`src/rtl/l2_arb_pkg.sv`:
```
// Shared types and constants for the L2 port arbiter between the L1 I-cache and D-cache.
package l2_arb_pkg;

    localparam int S_OFFSET = 5;
    localparam int S_ADDR   = 32;
    localparam int S_LINE   = 8 * (2 ** S_OFFSET);

    localparam logic GRANT_I = 1'b0;
    localparam logic GRANT_D = 1'b1;

    typedef enum logic [1:0] {
        IDLE,
        SERVE_I,
        SERVE_D
    } arb_state_t;

    function automatic arb_state_t serve_state(input logic grant);
        return (grant == GRANT_D) ? SERVE_D : SERVE_I;
    endfunction

endpackage

```
`src/rtl/l2_arb_rr.sv`:
```
// Two-way round-robin pick: a lone requester wins, a tie goes to the side not granted last.
module l2_arb_rr
    import l2_arb_pkg::*;
(
    input  logic [1:0] req,
    input  logic       last_grant,
    output logic       grant,
    output logic       valid
);

    always_comb begin
        valid = |req;
        grant = GRANT_I;
        case (req)
            2'b01:   grant = GRANT_I;
            2'b10:   grant = GRANT_D;
            2'b11:   grant = ~last_grant;
            default: grant = GRANT_I;
        endcase
    end

endmodule

```
`src/rtl/l2_arbiter.sv`:
```
// Shares the single L2 port between the L1 I-cache and D-cache, one line transaction at a time.
module l2_arbiter
    import l2_arb_pkg::*;
#(
    parameter int s_offset = S_OFFSET,
    parameter int s_addr   = S_ADDR,
    localparam int s_line  = 8 * (2 ** s_offset)
) (
    input  logic              clk,
    input  logic              rst,

    input  logic              i_read,
    input  logic [s_addr-1:0] i_addr,
    output logic [s_line-1:0] i_rdata,
    output logic              i_resp,

    input  logic              d_read,
    input  logic              d_write,
    input  logic [s_addr-1:0] d_addr,
    input  logic [s_line-1:0] d_wdata,
    output logic [s_line-1:0] d_rdata,
    output logic              d_resp,

    output logic              l2_read,
    output logic              l2_write,
    output logic [s_addr-1:0] l2_addr,
    output logic [s_line-1:0] l2_wdata,
    input  logic [s_line-1:0] l2_rdata,
    input  logic              l2_resp
);

    arb_state_t        state, state_next;
    logic              last_grant, last_grant_next;
    logic              l2_read_next, l2_write_next;
    logic [s_addr-1:0] l2_addr_next;
    logic [s_line-1:0] l2_wdata_next;
    logic              rr_grant, rr_valid;

    l2_arb_rr u_rr (
        .req        ({d_read | d_write, i_read}),
        .last_grant (last_grant),
        .grant      (rr_grant),
        .valid      (rr_valid)
    );

    // The L2 request is always driven from these registers so requester inputs
    // may change freely while a transaction is outstanding.
    always_ff @(posedge clk or posedge rst) begin
        if (rst) begin
            state      <= IDLE;
            last_grant <= GRANT_D;
            l2_read    <= 1'b0;
            l2_write   <= 1'b0;
            l2_addr    <= '0;
            l2_wdata   <= '0;
        end else begin
            state      <= state_next;
            last_grant <= last_grant_next;
            l2_read    <= l2_read_next;
            l2_write   <= l2_write_next;
            l2_addr    <= l2_addr_next;
            l2_wdata   <= l2_wdata_next;
        end
    end

    always_comb begin
        state_next      = state;
        last_grant_next = last_grant;
        l2_read_next    = l2_read;
        l2_write_next   = l2_write;
        l2_addr_next    = l2_addr;
        l2_wdata_next   = l2_wdata;
        i_resp          = 1'b0;
        d_resp          = 1'b0;
        i_rdata         = '0;
        d_rdata         = '0;

        case (state)
            IDLE: begin
                if (rr_valid) begin
                    state_next = serve_state(rr_grant);
                    if (rr_grant == GRANT_D) begin
                        // A simultaneous read and writeback from the D-cache performs only the write.
                        l2_write_next = d_write;
                        l2_read_next  = ~d_write;
                        l2_addr_next  = d_addr;
                        l2_wdata_next = d_wdata;
                    end else begin
                        l2_write_next = 1'b0;
                        l2_read_next  = 1'b1;
                        l2_addr_next  = i_addr;
                        l2_wdata_next = '0;
                    end
                end
            end

            SERVE_I: begin
                if (l2_resp) begin
                    i_resp          = 1'b1;
                    i_rdata         = l2_rdata;
                    l2_read_next    = 1'b0;
                    l2_write_next   = 1'b0;
                    last_grant_next = GRANT_I;
                    state_next      = IDLE;
                end
            end

            SERVE_D: begin
                if (l2_resp) begin
                    d_resp          = 1'b1;
                    d_rdata         = l2_rdata;
                    l2_read_next    = 1'b0;
                    l2_write_next   = 1'b0;
                    last_grant_next = GRANT_D;
                    state_next      = IDLE;
                end
            end

            default: begin
                state_next    = IDLE;
                l2_read_next  = 1'b0;
                l2_write_next = 1'b0;
            end
        endcase
    end

endmodule

```
`config.mk`:
```
export PLATFORM = asap7
export DESIGN_NAME = l2_arbiter
export DESIGN_NICKNAME = d
export VERILOG_FILES = /design/src/rtl/l2_arb_pkg.sv /design/src/rtl/l2_arb_rr.sv /design/src/rtl/l2_arbiter.sv
export SDC_FILE = /design/constraint.sdc
export NUM_CORES = 1
export LEC_CHECK = 0
export ABC_AREA = 1
export BUFFER_PORTS_ARGS = -buffer_cell BUFx2_ASAP7_75t_R
export CAP_MARGIN = 0
export CORE_AREA = 2 2 45.5 45.7
export CORNER = WC
export DETAILED_ROUTE_END_ITERATION = 8
export DIE_AREA = 0 0 47.5 47.7
export PLACE_DENSITY = 0.39
export SLEW_MARGIN = 25
export SYNTH_ARGS = -nofsm -noshare
export SYNTH_HDL_FRONTEND = slang
export SYNTH_HIERARCHICAL = 1
export SYNTH_MINIMUM_KEEP_SIZE = 0
export SYNTH_SLANG_ARGS = --single-unit
```
`constraint.sdc`:
```
# times in ps, capacitances in fF
create_clock -name clk -period 3010 [get_ports clk]
set_input_delay 150.5 -clock clk [delete_from_list [all_inputs] [get_ports clk]]
set_output_delay 150.5 -clock clk [all_outputs]
set_load 5 [all_outputs]
```
==> load_flow_metrics.sql, run 1 <==
INSERT INTO impl_metrics (metric_group, metric, value, unit) VALUES
('final_layout', 'layout.core_utilization', '20.9', '%'),
('detailed_routing', 'drt-total-wl', '17500', 'um'),
('clock_network', 'numClockSinks', '293', ''),
('worst_setup_path', 'slowest_delay', '138', 'ps'),
('min_path', 'hold_class', 'in2reg', ''),
('pwr', 'power.leakage', '5240', 'nW'),
('clock_network', 'tritoncts', 'done', ''),
('detailed_routing', 'routedLengthm2', '5370', 'um'),
('final_layout', 'layout-area-overhead-vs-synth', '47.7', '%'),
('sta', 'fin_crit', '932', 'ps'),
('synthesis', 'yosys.area.top_type_share', '41.5', '%'),
('final_layout', 'final_net_count', '4349', ''),
('synthesis', 'synth.distinct_cells', '24', ''),
('clock_network', 'cts-root-buf', 'BUFx16f_ASAP7_75t_R', ''),
('clock_network', 'numCtsBuffers', '21', ''),
('placed_design', 'dp_hpwl', '15600', 'um'),
('final_layout', 'fill_cells', '8795', ''),
('worst_setup_path', 'end_kind', 'primary output', ''),
('die', 'coreArea', '1890', 'um2'),
('global_route', 'grtUsageTotal', '8.82', '%'),
('global_route', 'grt_pass1_vias', '23200', ''),
('pwr', 'comb_power_share', '62.6', '%'),
('pwr', 'power_switching', '0.346', 'mW'),
('sta', 'finalSetupTns', '0', 'ps'),
('synthesis', 'yosysWarningCount', '33', ''),
('worst_setup_path', 'cp.buffers_inverters', '6', ''),
('status', 'outcome', 'complete, no violations', ''),
('final_layout', 'share_of_post_route_cells_with_drive_strength_above_1', '53.4', '%'),
('detailed_routing', 'wl_m4', '2710', 'um'),
('sta', 'final.setup_skew', '7.87', 'ps'),
('synthesis', 'synth-seq-area-share', '41.5', '%'),
('sta', 'worstMarginPinSlew', '221', 'ps'),
('detailed_routing', 'antenna_left', '0', ''),
('global_route', 'grt_start_max_net_pins', '69', ''),
('die', 'die_y', '47.7', 'um'),
('sta', 'layout_worst_path_cycle_share', '31.0', '%'),
('sta', 'report.final.slew_viol_count', '0', ''),
('clock_network', 'clock_latency', '112', 'ps'),
('worst_setup_path', 'path_max_fanout', '68', ''),
('sta', 'unrepaired_setup_endpoints_after_global_routing', 'no', ''),
('worst_setup_path', 'worst_setup_path_start_kind', 'flop', ''),
('worst_setup_path', 'timing.critical_path.slowest_stage_cell', 'DFFASRHQNx1_ASAP7_75t_R', ''),
('worst_setup_path', 'worst-setup-path-type', 'reg2out', ''),
('detailed_routing', 'detail_route.drc_violations', '0', ''),
('detailed_routing', 'route.m3.wl', '6980', 'um'),
('detailed_routing', 'drt_first_pass_iters', '4', ''),
('clock_network', 'clock_path_buffers', '3', ''),
('synthesis', 'synthesis.area', '268', 'um2'),
('sta', 'final-hold-violation-count', '0', ''),
('pwr', 'max-vdd-ir-drop', '554', 'uV'),
('worst_setup_path', 'critical-path-top-delay-family', 'buffers and inverters', ''),
('sta', 'timing.fmax', '1.07', 'GHz'),
('detailed_routing', 'via_per_inst', '6.10', ''),
('detailed_routing', 'vias', '25500', ''),
('worst_setup_path', 'worst-endpoint-required', '2860', 'ps'),
('worst_setup_path', 'cp.arrival', '782', 'ps'),
('synthesis', 'ys_top_cells_by_area', 'DFFASRHQNx1_ASAP7_75t_R (41%), AND2x2_ASAP7_75t_R (16%), OAI21x1_ASAP7_75t_R (13%)', ''),
('synthesis', 'synth_top_area_cell', 'DFFASRHQNx1_ASAP7_75t_R', ''),
('synthesis', 'postSynthAreaPerCell', '0.125', 'um2'),
('pwr', 'clkPwrFrac', '13.8', '%'),
('worst_setup_path', 'critical-path-top-cell-by-count', 'BUFx2_ASAP7_75t_R', ''),
('clock_network', 'cts.htree.levels', '1', ''),
('global_route', 'wire_length_of_the_first_global_routing_pass', '22200', 'um'),
('synthesis', 'post_synth_inst_count', '2150', ''),
('placed_design', 'place_congestion', '0.651', ''),
('die', 'die_x', '47.5', 'um'),
('global_route', 'global_route.overflow_total', '0', ''),
('final_layout', 'layout.cells.most_common', 'BUFx2_ASAP7_75t_R', ''),
('die', 'die_area', '2270', 'um2'),
('detailed_routing', 'detail_route.wl_per_cell', '4.19', 'um'),
('pwr', 'switching_share', '49.2', '%');
power groups by stage:
stage                     combinational, mW  sequential (mW)  clock (mW)
after global routing                  0.464            0.168       0.102
final                                 0.440            0.166      0.0972
after CTS                             0.440            0.166      0.0993
after detailed placement              0.439            0.167           0
after global placement                0.439            0.167           0
after floorplan                       0.326            0.167           0
cell usage after synthesis (all sizes together):
master     count
AND2         544
AND3           1
AO21           1
AOI21         33
AOI211         1
BUF          128
DFFASRHQN    293
INV          556
NAND2        291
NAND3          2
NOR2           1
OAI21        292
OR2            2
OR3            3
OR4            1
TIEHI          1
per-stage QoR:
stage,setup WS (ps),power (mW),cells,instance area (um2),hold slack [ps]
finish,2078,0.703,4185,395,56.8
global route,2033,0.734,4185,395,46.6
CTS,2047,0.705,4170,391,30.7
detailed placement,1940,0.606,4132,380,84.4
global placement,1944,0.607,4131,380,86.1
floorplan,1085,0.493,2442,280,79.0
worst paths after layout:
path                              start  depth (start not counted)  slack, ps       endpoint
min in group asynchronous           rst                          2         67    l2_addr[31]
max in group asynchronous           rst                          5       2443  l2_wdata[127]
max                            state[1]                          8       2078   d_rdata[210]
min reg2reg                     l2_read                          1         85        l2_read
min                        d_wdata[246]                          3         57  l2_wdata[246]
max reg2reg                    state[0]                         10       2106   l2_wdata[43]
layout make-up:
class,instances,area (um2),area share (%)
tie cells,293,12.8,3.24
repair buffers,1430,108,27.4
flip-flops and latches,293,111,28.1
well taps,403,11.8,2.97
clock inverters,4,0.889,0.225
inverters,556,24.5,6.19
clock buffers,34,10.4,2.64
multi-input cells,1172,116,29.2
worst min-delay path, stage by stage:
cell and delay (ps):
BUFx2_ASAP7_75t_R 23, INVx1_ASAP7_75t_R 12, OAI21x1_ASAP7_75t_R 12
cell families (layout without fill, tap and decap cells):
family	Yosys count	in the layout	share of synthesized area (%)
AND/OR/NAND/NOR	845	845	28.9
buffers and inverters	684	2024	15.3
AO/OA/AOI/OAI	327	327	14.3
flip-flops	293	293	41.5
other	1	293	0.0163
flip-flops by register name, summed over array words and instances, names as in the netlist:
name,cells
last_grant,1
l2_write,1
l2_addr,32
state,2
l2_wdata,256
l2_read,1
routing by layer:
layer | GRT usage, % | vias to the layer above | share of wire (%)
M1 | - | 9054 | -
M2 | 15.1 | 13500 | 31
M3 | 15.3 | 2066 | 40
M4 | 6.88 | 910 | 15
M5 | 6.95 | 10 | 14
M6 | 0 | 2 | 0
M7 | 0 | - | 0
Power figures use the tool's default switching activity.
==> run 2: changes to the inputs <==
Settings changed: PLACE_DENSITY 0.39 to 0.4.
Clock period 3010 ps to 775 ps, I/O delays scaled along.
==> run 2 against run 1 <==
The run now ends with negative hold slack unresolved. Via count increased by 16%. Register-to-register slack got worse by 1900 ps. Clock power rose to 3.9 times the previous value. Sequential share of layout area shrank 3.8 points. Critical path type unchanged.
==> load_flow_metrics.sql, run 2 (synthesis results as in run 1) <==
INSERT INTO impl_metrics (metric_group, metric, value, unit) VALUES
('worst_setup_path', 'worst-endpoint-required', '736', 'ps'),
('worst_setup_path', 'cp.arrival', '657', 'ps'),
('worst_setup_path', 'slowest_delay', '135', 'ps'),
('detailed_routing', 'wl_m4', '2530', 'um'),
('final_layout', 'finalInstanceArea', '458', 'um2'),
('flow_run', 'timing.max_cap.violations', '0', ''),
('final_layout', 'max_flop_register', 'l2_wdata', ''),
('sta', 'final.setup_skew', '10.2', 'ps'),
('worst_setup_path', 'path_max_fanout', '37', ''),
('detailed_routing', 'drt_first_pass_iters', '4', ''),
('sta', 'count_of_endpoints_failing_setup_in_the_final_report', '0', ''),
('min_path', 'hold_class', 'in2reg', ''),
('clock_network', 'tritoncts', 'done', ''),
('placed_design', 'place_area', '383', 'um2'),
('detailed_routing', 'drt-total-wl', '18500', 'um'),
('worst_setup_path', 'critical_path.cell_chain', 'INVx1 > OR3x1 > INVx6 > BUFx2 > AND2x2 > BUFx2', ''),
('clock_network', 'clock_latency', '114', 'ps'),
('detailed_routing', 'vias', '29600', ''),
('worst_setup_path', 'worst-setup-path-type', 'reg2out', ''),
('detailed_routing', 'detail_route.drc_violations', '0', ''),
('global_route', 'grt_pass1_vias', '27300', ''),
('worst_setup_path', 'worst-r2r-cell-count', '8', ''),
('status', 'outcome', 'finished with violations', ''),
('global_route', 'global_route.overflow_total', '0', ''),
('sta', 'fin_crit', '695', 'ps'),
('final_layout', 'layout.cells.most_common', 'BUFx2_ASAP7_75t_R', ''),
('sta', 'finalSetupTns', '0', 'ps'),
('pwr', 'max-vdd-ir-drop', '2710', 'uV'),
('sta', 'timing.fmax', '1.44', 'GHz'),
('placed_design', 'place_congestion', '0.609', ''),
('detailed_routing', 'via_per_inst', '5.82', ''),
('detailed_routing', 'detail_route.wl_per_cell', '3.65', 'um'),
('final_layout', 'layout-area-overhead-vs-synth', '71.1', '%'),
('die', 'ios', '1386', ''),
('placed_design', 'instance_count_after_placement_with_tap_cells_included', '4155', ''),
('worst_setup_path', 'worst-path-stages', '6', ''),
('clock_network', 'cts-root-buf', 'BUFx16f_ASAP7_75t_R', ''),
('clock_network', 'clock_path_buffers', '3', ''),
('worst_setup_path', 'cp.buffers_inverters', '4', ''),
('placed_design', 'port_buffers', '1385', ''),
('worst_setup_path', 'end_kind', 'primary output', ''),
('final_layout', 'layout.core_utilization', '24.3', '%'),
('clock_network', 'numClockSinks', '293', ''),
('final_layout', 'layout.cells.most_common_list', 'BUFx2_ASAP7_75t_R (2290), INVx1_ASAP7_75t_R (552), AND2x2_ASAP7_75t_R (490)', ''),
('pwr', 'pwr_density_cell', '6130', 'nW/um2'),
('sta', 'hold-worst-slack', '-1.70', 'ps'),
('worst_setup_path', 'critical-path-top-delay-family', 'buffers and inverters', ''),
('detailed_routing', 'route.m3.wl', '7660', 'um'),
('detailed_routing', 'antenna_left', '0', ''),
('clock_network', 'cts.htree.levels', '1', ''),
('die', 'coreArea', '1890', 'um2'),
('clock_network', 'numCtsBuffers', '21', ''),
('die', 'die_y', '47.7', 'um'),
('worst_setup_path', 'critical-path-top-cell-by-count', 'BUFx2_ASAP7_75t_R', ''),
('final_layout', 'share_of_post_route_cells_with_drive_strength_above_1', '62.3', '%'),
('pwr', 'power.leakage', '6050', 'nW'),
('clock_network', 'post_cts_resize_count', '0', ''),
('clock_network', 'path_clk_slew', '21', 'ps'),
('global_route', 'grt_start_max_net_pins', '72', ''),
('sta', 'unrepaired_setup_endpoints_after_global_routing', 'no', ''),
('final_layout', 'largest_registers_ranked_by_flip_flop_count', 'l2_wdata (256), l2_addr (32), state (2)', ''),
('final_layout', 'final_net_count', '5239', ''),
('final_layout', 'antenna-diode-count', '0', ''),
('sta', 'worstMarginPinSlew', '236', 'ps'),
('die', 'die_x', '47.5', 'um'),
('final_layout', 'stdcell_count', '5074', ''),
('detailed_routing', 'routedLengthm2', '5700', 'um'),
('status', 'failed_checks', 'negative hold slack', ''),
('sta', 'maxSlewHeadroom', '26.3', '%'),
('worst_setup_path', 'worst_setup_path_start_kind', 'flop', ''),
('pwr', 'total_power', '2.81', 'mW'),
('global_route', 'wire_length_of_the_first_global_routing_pass', '23800', 'um'),
('sta', 'final-hold-violation-count', '1', ''),
('sta', 'layout_worst_path_cycle_share', '89.7', '%'),
('min_path', 'whs_path_depth', '4', ''),
('sta', 'report.final.slew_viol_count', '0', ''),
('global_route', 'grtUsageTotal', '9.36', '%'),
('die', 'initial_utilization', '14.2', '%'),
('final_layout', 'flip_flop_count_of_the_largest_register_all_copies_and_words_added', '256', ''),
('worst_setup_path', 'timing.critical_path.slowest_stage_cell', 'DFFASRHQNx1_ASAP7_75t_R', ''),
('die', 'row_count', '161', ''),
('detailed_routing', 'detailedRoute.firstIterationViolations', '492', ''),
('die', 'die_area', '2270', 'um2'),
('placed_design', 'dp_hpwl', '16300', 'um');
-- run 2: cell count changes in the layout (fill, tap and decap cells not counted), moves of 2 or more --
cell,before,now
BUFx16f_ASAP7_75t_R,13,3
INVx3_ASAP7_75t_R,1,3
BUFx2_ASAP7_75t_R,1399,2290
BUFx12f_ASAP7_75t_R,2,0
BUFx6f_ASAP7_75t_R,5,14
-- run 2: tightest hold or removal path, cell delays in order --
cell and delay, ps:
BUFx2_ASAP7_75t_R 24, BUFx2_ASAP7_75t_R 32, INVx1_ASAP7_75t_R 24, OAI21x1_ASAP7_75t_R 16
-- run 2: area by class of cell --
class / instances / area, um2
fillers: 9138 / 1430
clock buffers: 32 / 10.4
repair buffers: 2320 / 171
inverters: 556 / 24.6
tie cells: 293 / 12.8
multi-input cells: 1172 / 116
clock inverters: 5 / 0.729
well taps: 403 / 11.8
flip-flops and latches: 293 / 111
-- run 2: per-layer routing --
| layer | vias to the layer above | global-route usage [%] | share of wire, % |
|---|---|---|---|
| M7 | - | 0 | 0.0054 |
| M6 | 8 | 0.0454 | 0.054 |
| M5 | 8 | 7.30 | 14 |
| M4 | 921 | 6.29 | 14 |
| M3 | 2161 | 17.0 | 41 |
| M2 | 15600 | 16.1 | 31 |
| M1 | 10800 | - | - |
-- run 2: where the power goes --
| group | internal, mW | leakage (nW) | switching [mW] | total [mW] |
|---|---|---|---|---|
| logic | 0.596 | 5180 | 1.18 | 1.79 |
| clock network | 0.235 | 236 | 0.143 | 0.379 |
| registers | 0.590 | 632 | 0.0507 | 0.641 |
-- run 2: repair_timing --
item                      4_1_cts  5_1_grt
hold endpoints to repair      316       21
hold buffers                  839       43
setup buffers                   0        0
-- run 2: final timing paths --
check	startpoint	endpoint	slack, ps
max reg2reg	state[0]	l2_wdata[246]	247
min	d_wdata[203]	l2_wdata[203]	-2
max	state[1]	i_rdata[224]	80
min reg2reg	l2_wdata[34]	l2_wdata[34]	104
min in group asynchronous	rst	l2_wdata[12]	12
max in group asynchronous	rst	l2_wdata[149]	584
-- run 2: stage by stage --
stage	hold slack [ps]	setup WS, ps
after global placement	64.3	210
final	-1.70	79.7
after CTS	-49.3	73.6
after floorplan	43.4	141
after global routing	-0.707	40.9
after detailed placement	63.5	207
==> run 3: changes to the inputs <==
Settings changed: ABC_AREA 1 to unset, CORE_AREA 2 2 45.5 45.7 to 2 2 45 45.2, DIE_AREA 0 0 47.5 47.7 to 0 0 47 47.2, PLACE_DENSITY 0.4 to 0.39.
==> run 3 against run 2 <==
The run now ends clean. Clock power barely moved. Hold slack gained 11 ps. First-iteration DRC count increased by 19%. Sequential power increased by 1%. Maximum frequency increased by 2.9%. Final cell count is 11% lower. Area after synthesis shrank 7.6%. Sequential share of layout area grew 2.3 points. Design area is 8.7% lower. Synthesized cell count decreased by 11%. Power decreased by 0.70%. Non-clock buffer count decreased by 276. Largest cell class unchanged. Largest power group unchanged.
==> load_flow_metrics.sql, run 3 <==
INSERT INTO impl_metrics (metric_group, metric, value, unit) VALUES
('placed_design', 'instance_count_after_placement_with_tap_cells_included', '3889', ''),
('min_path', 'hold_class', 'in2reg', ''),
('die', 'die_x', '47', 'um'),
('worst_setup_path', 'worst_setup_path_start_kind', 'flop', ''),
('detailed_routing', 'wl_m4', '4480', 'um'),
('min_path', 'hold_start', 'd_wdata[246]', ''),
('sta', 'finalSetupTns', '0', 'ps'),
('final_layout', 'layout.cells.most_common_list', 'BUFx2_ASAP7_75t_R (2011), AND2x2_ASAP7_75t_R (512), INVx1_ASAP7_75t_R (328)', ''),
('pwr', 'power.leakage', '5590', 'nW'),
('synthesis', 'ys_top_cells_by_area', 'DFFASRHQNx1_ASAP7_75t_R (45%), AND2x2_ASAP7_75t_R (18%), AND3x1_ASAP7_75t_R (9.3%)', ''),
('synthesis', 'yosys.area.top_type_share', '44.9', '%'),
('die', 'initial_utilization', '13.4', '%'),
('sta', 'layout_worst_path_cycle_share', '87.2', '%'),
('clock_network', 'numClockSinks', '293', ''),
('final_layout', 'fill_cells', '8875', ''),
('sta', 'report.final.slew_viol_count', '0', ''),
('sta', 'timing.fmax', '1.48', 'GHz'),
('clock_network', 'numCtsBuffers', '21', ''),
('worst_setup_path', 'reg2reg_from', 'last_grant', ''),
('sta', 'fin_crit', '676', 'ps'),
('sta', 'final.setup_skew', '6.42', 'ps'),
('die', 'die_area', '2220', 'um2'),
('flow_run', 'timing.max_cap.violations', '0', ''),
('worst_setup_path', 'worst-setup-path-type', 'reg2out', ''),
('detailed_routing', 'detail_route.wl_per_cell', '4.83', 'um'),
('global_route', 'grt_pass1_vias', '25900', ''),
('worst_setup_path', 'crit_start', 'state[1]', ''),
('die', 'row_count', '159', ''),
('pwr', 'max-vdd-ir-drop', '3300', 'uV'),
('final_layout', 'largest_registers_ranked_by_flip_flop_count', 'l2_wdata (256), l2_addr (32), state (2)', ''),
('synthesis', 'yosysMostFrequentCell', 'AND2x2_ASAP7_75t_R', ''),
('die', 'die_y', '47.2', 'um'),
('synthesis', 'synthTopCellsByCount', 'AND2x2_ASAP7_75t_R (512), INVx1_ASAP7_75t_R (329), DFFASRHQNx1_ASAP7_75t_R (293)', ''),
('die', 'ios', '1386', ''),
('global_route', 'grtUsageTotal', '11.2', '%'),
('pwr', 'pwr_density_cell', '6660', 'nW/um2'),
('placed_design', 'dp_hpwl', '19300', 'um'),
('detailed_routing', 'routedLengthm2', '6590', 'um'),
('final_layout', 'final_net_count', '4706', ''),
('sta', 'count_of_endpoints_failing_setup_in_the_final_report', '0', ''),
('final_layout', 'layout.cells.most_common', 'BUFx2_ASAP7_75t_R', ''),
('final_layout', 'layout.core_utilization', '22.7', '%'),
('clock_network', 'tritoncts', 'done', ''),
('final_layout', 'flip_flop_count_of_the_largest_register_all_copies_and_words_added', '256', ''),
('clock_network', 'path_clk_slew', '20', 'ps'),
('final_layout', 'stdcell_count', '4536', ''),
('final_layout', 'share_of_post_route_cells_with_drive_strength_above_1', '68.6', '%'),
('clock_network', 'clock_path_buffers', '3', ''),
('placed_design', 'place_ws', '226', 'ps'),
('detailed_routing', 'via_per_inst', '6.49', ''),
('sta', 'pnr_worst_setup_slack', '99.0', 'ps'),
('worst_setup_path', 'path_max_fanout', '74', ''),
('clock_network', 'cts.htree.levels', '1', ''),
('synthesis', 'synth.distinct_cells', '22', ''),
('detailed_routing', 'detail_route.drc_violations', '0', ''),
('global_route', 'wire_length_of_the_first_global_routing_pass', '26900', 'um'),
('final_layout', 'layout-area-overhead-vs-synth', '68.9', '%'),
('detailed_routing', 'drt-total-wl', '21900', 'um'),
('sta', 'unrepaired_setup_endpoints_after_global_routing', 'no', ''),
('synthesis', 'synth_flop_cell', 'DFFASRHQNx1_ASAP7_75t_R', ''),
('detailed_routing', 'vias', '29400', ''),
('synthesis', 'post_synth_inst_count', '1923', ''),
('status', 'outcome', 'complete, no violations', ''),
('global_route', 'global_route.overflow_total', '0', ''),
('detailed_routing', 'antenna_left', '0', ''),
('synthesis', 'synthesis.area', '247', 'um2'),
('sta', 'worstMarginPinSlew', '240', 'ps'),
('synthesis', 'synth-seq-area-share', '44.9', '%'),
('sta', 'final-hold-violation-count', '0', ''),
('placed_design', 'place_congestion', '0.745', ''),
('worst_setup_path', 'end_kind', 'primary output', ''),
('detailed_routing', 'route.m3.wl', '8850', 'um'),
('worst_setup_path', 'worst-endpoint-required', '736', 'ps'),
('clock_network', 'cts-root-buf', 'BUFx16f_ASAP7_75t_R', ''),
('synthesis', 'postSynth.asyncResetShare', '100', '%'),
('final_layout', 'max_flop_register', 'l2_wdata', ''),
('global_route', 'grt_start_max_net_pins', '95', ''),
('detailed_routing', 'drt_first_pass_iters', '4', ''),
('detailed_routing', 'detailedRoute.firstIterationViolations', '584', ''),
('synthesis', 'synth_top_area_cell', 'DFFASRHQNx1_ASAP7_75t_R', ''),
('die', 'coreArea', '1840', 'um2'),
('placed_design', 'port_buffers', '1385', ''),
('final_layout', 'antenna-diode-count', '0', ''),
('synthesis', 'yosysWarningCount', '33', ''),
('clock_network', 'postCtsSetupBuffers', '0', ''),
('synthesis', 'postSynthAreaPerCell', '0.129', 'um2'),
('clock_network', 'clock_latency', '111', 'ps'),
('worst_setup_path', 'cp.arrival', '637', 'ps'),
('synthesis', 'yosys_register_bits', '293', ''),
('sta', 'maxSlewHeadroom', '25.1', '%');
-- run 3: cells by family (layout without fill, tap and decap cells) --
kind of cell / after synthesis / count (layout) / synth area share (%)
AOI/OAI and AO/OA: 329 / 329 / 13.7
DFF: 293 / 293 / 44.9
other: 1 / 293 / 0.0177
buffers and inverters: 489 / 2412 / 12.7
and+or+nand+nor: 811 / 811 / 28.7
-- run 3: power by group --
part	internal [mW]	switching, mW	leakage [nW]
Combinational	0.654	1.10	4710
Clock	0.235	0.143	238
Sequential	0.589	0.0585	641
Total	1.48	1.30	5590
-- run 3: final timing paths --
check,cells past startpoint,slack [ps],to
setup reg to reg,9,214,l2_addr[28]
min in group asynchronous,5,25,l2_wdata[99]
hold / removal,4,9,l2_wdata[246]
hold reg to reg,1,84,l2_addr[12]
max in group asynchronous,7,545,l2_wdata[170]
setup / recovery,5,99,d_rdata[19]
-- run 3: layer usage --
layer	vias to the layer above	share of wire, %	track usage (%)
M4	919	20	11.9
M5	27	8.7	5.32
M1	10000	-	-
M6	7	0.27	0.240
M2	15700	30	19.0
M3	2738	40	19.7
M7	-	0.12	0.115
-- run 3: critical path, stage by stage (launching register included) --
cell and delay, ps:
DFFASRHQNx1_ASAP7_75t_R 123, INVx1_ASAP7_75t_R 41, AND3x1_ASAP7_75t_R 119, BUFx6f_ASAP7_75t_R 89
AND2x2_ASAP7_75t_R 60, BUFx2_ASAP7_75t_R 46
-- run 3: timing repair --
| action | in CTS | in global routing |
|---|---|---|
| endpoints found under the hold margin | 346 | 0 |
| hold buffers | 600 | 0 |
| setup endpoints to repair | 0 | 0 |
-- run 3: cell type report --
class	instances	area (um2)	area share [%]
Tap cell	398	11.6	2.78
Timing Repair Buffer	2044	152	36.4
Sequential cell	293	111	26.6
Tie cell	293	12.8	3.07
Multi-Input combinational cell	1140	105	25.1
Clock inverter	7	0.889	0.213
Clock buffer	30	10.2	2.45
Inverter	331	14.7	3.51
-- run 3: stage by stage --
step	hold WS [ps]	power [mW]	area (um2)
floorplan	56.5	1.90	260
global placement	80.1	2.36	361
detailed placement	78.7	2.36	361
CTS	0.0652	2.81	416
global route	3.03	2.90	418
finish	8.92	2.79	418
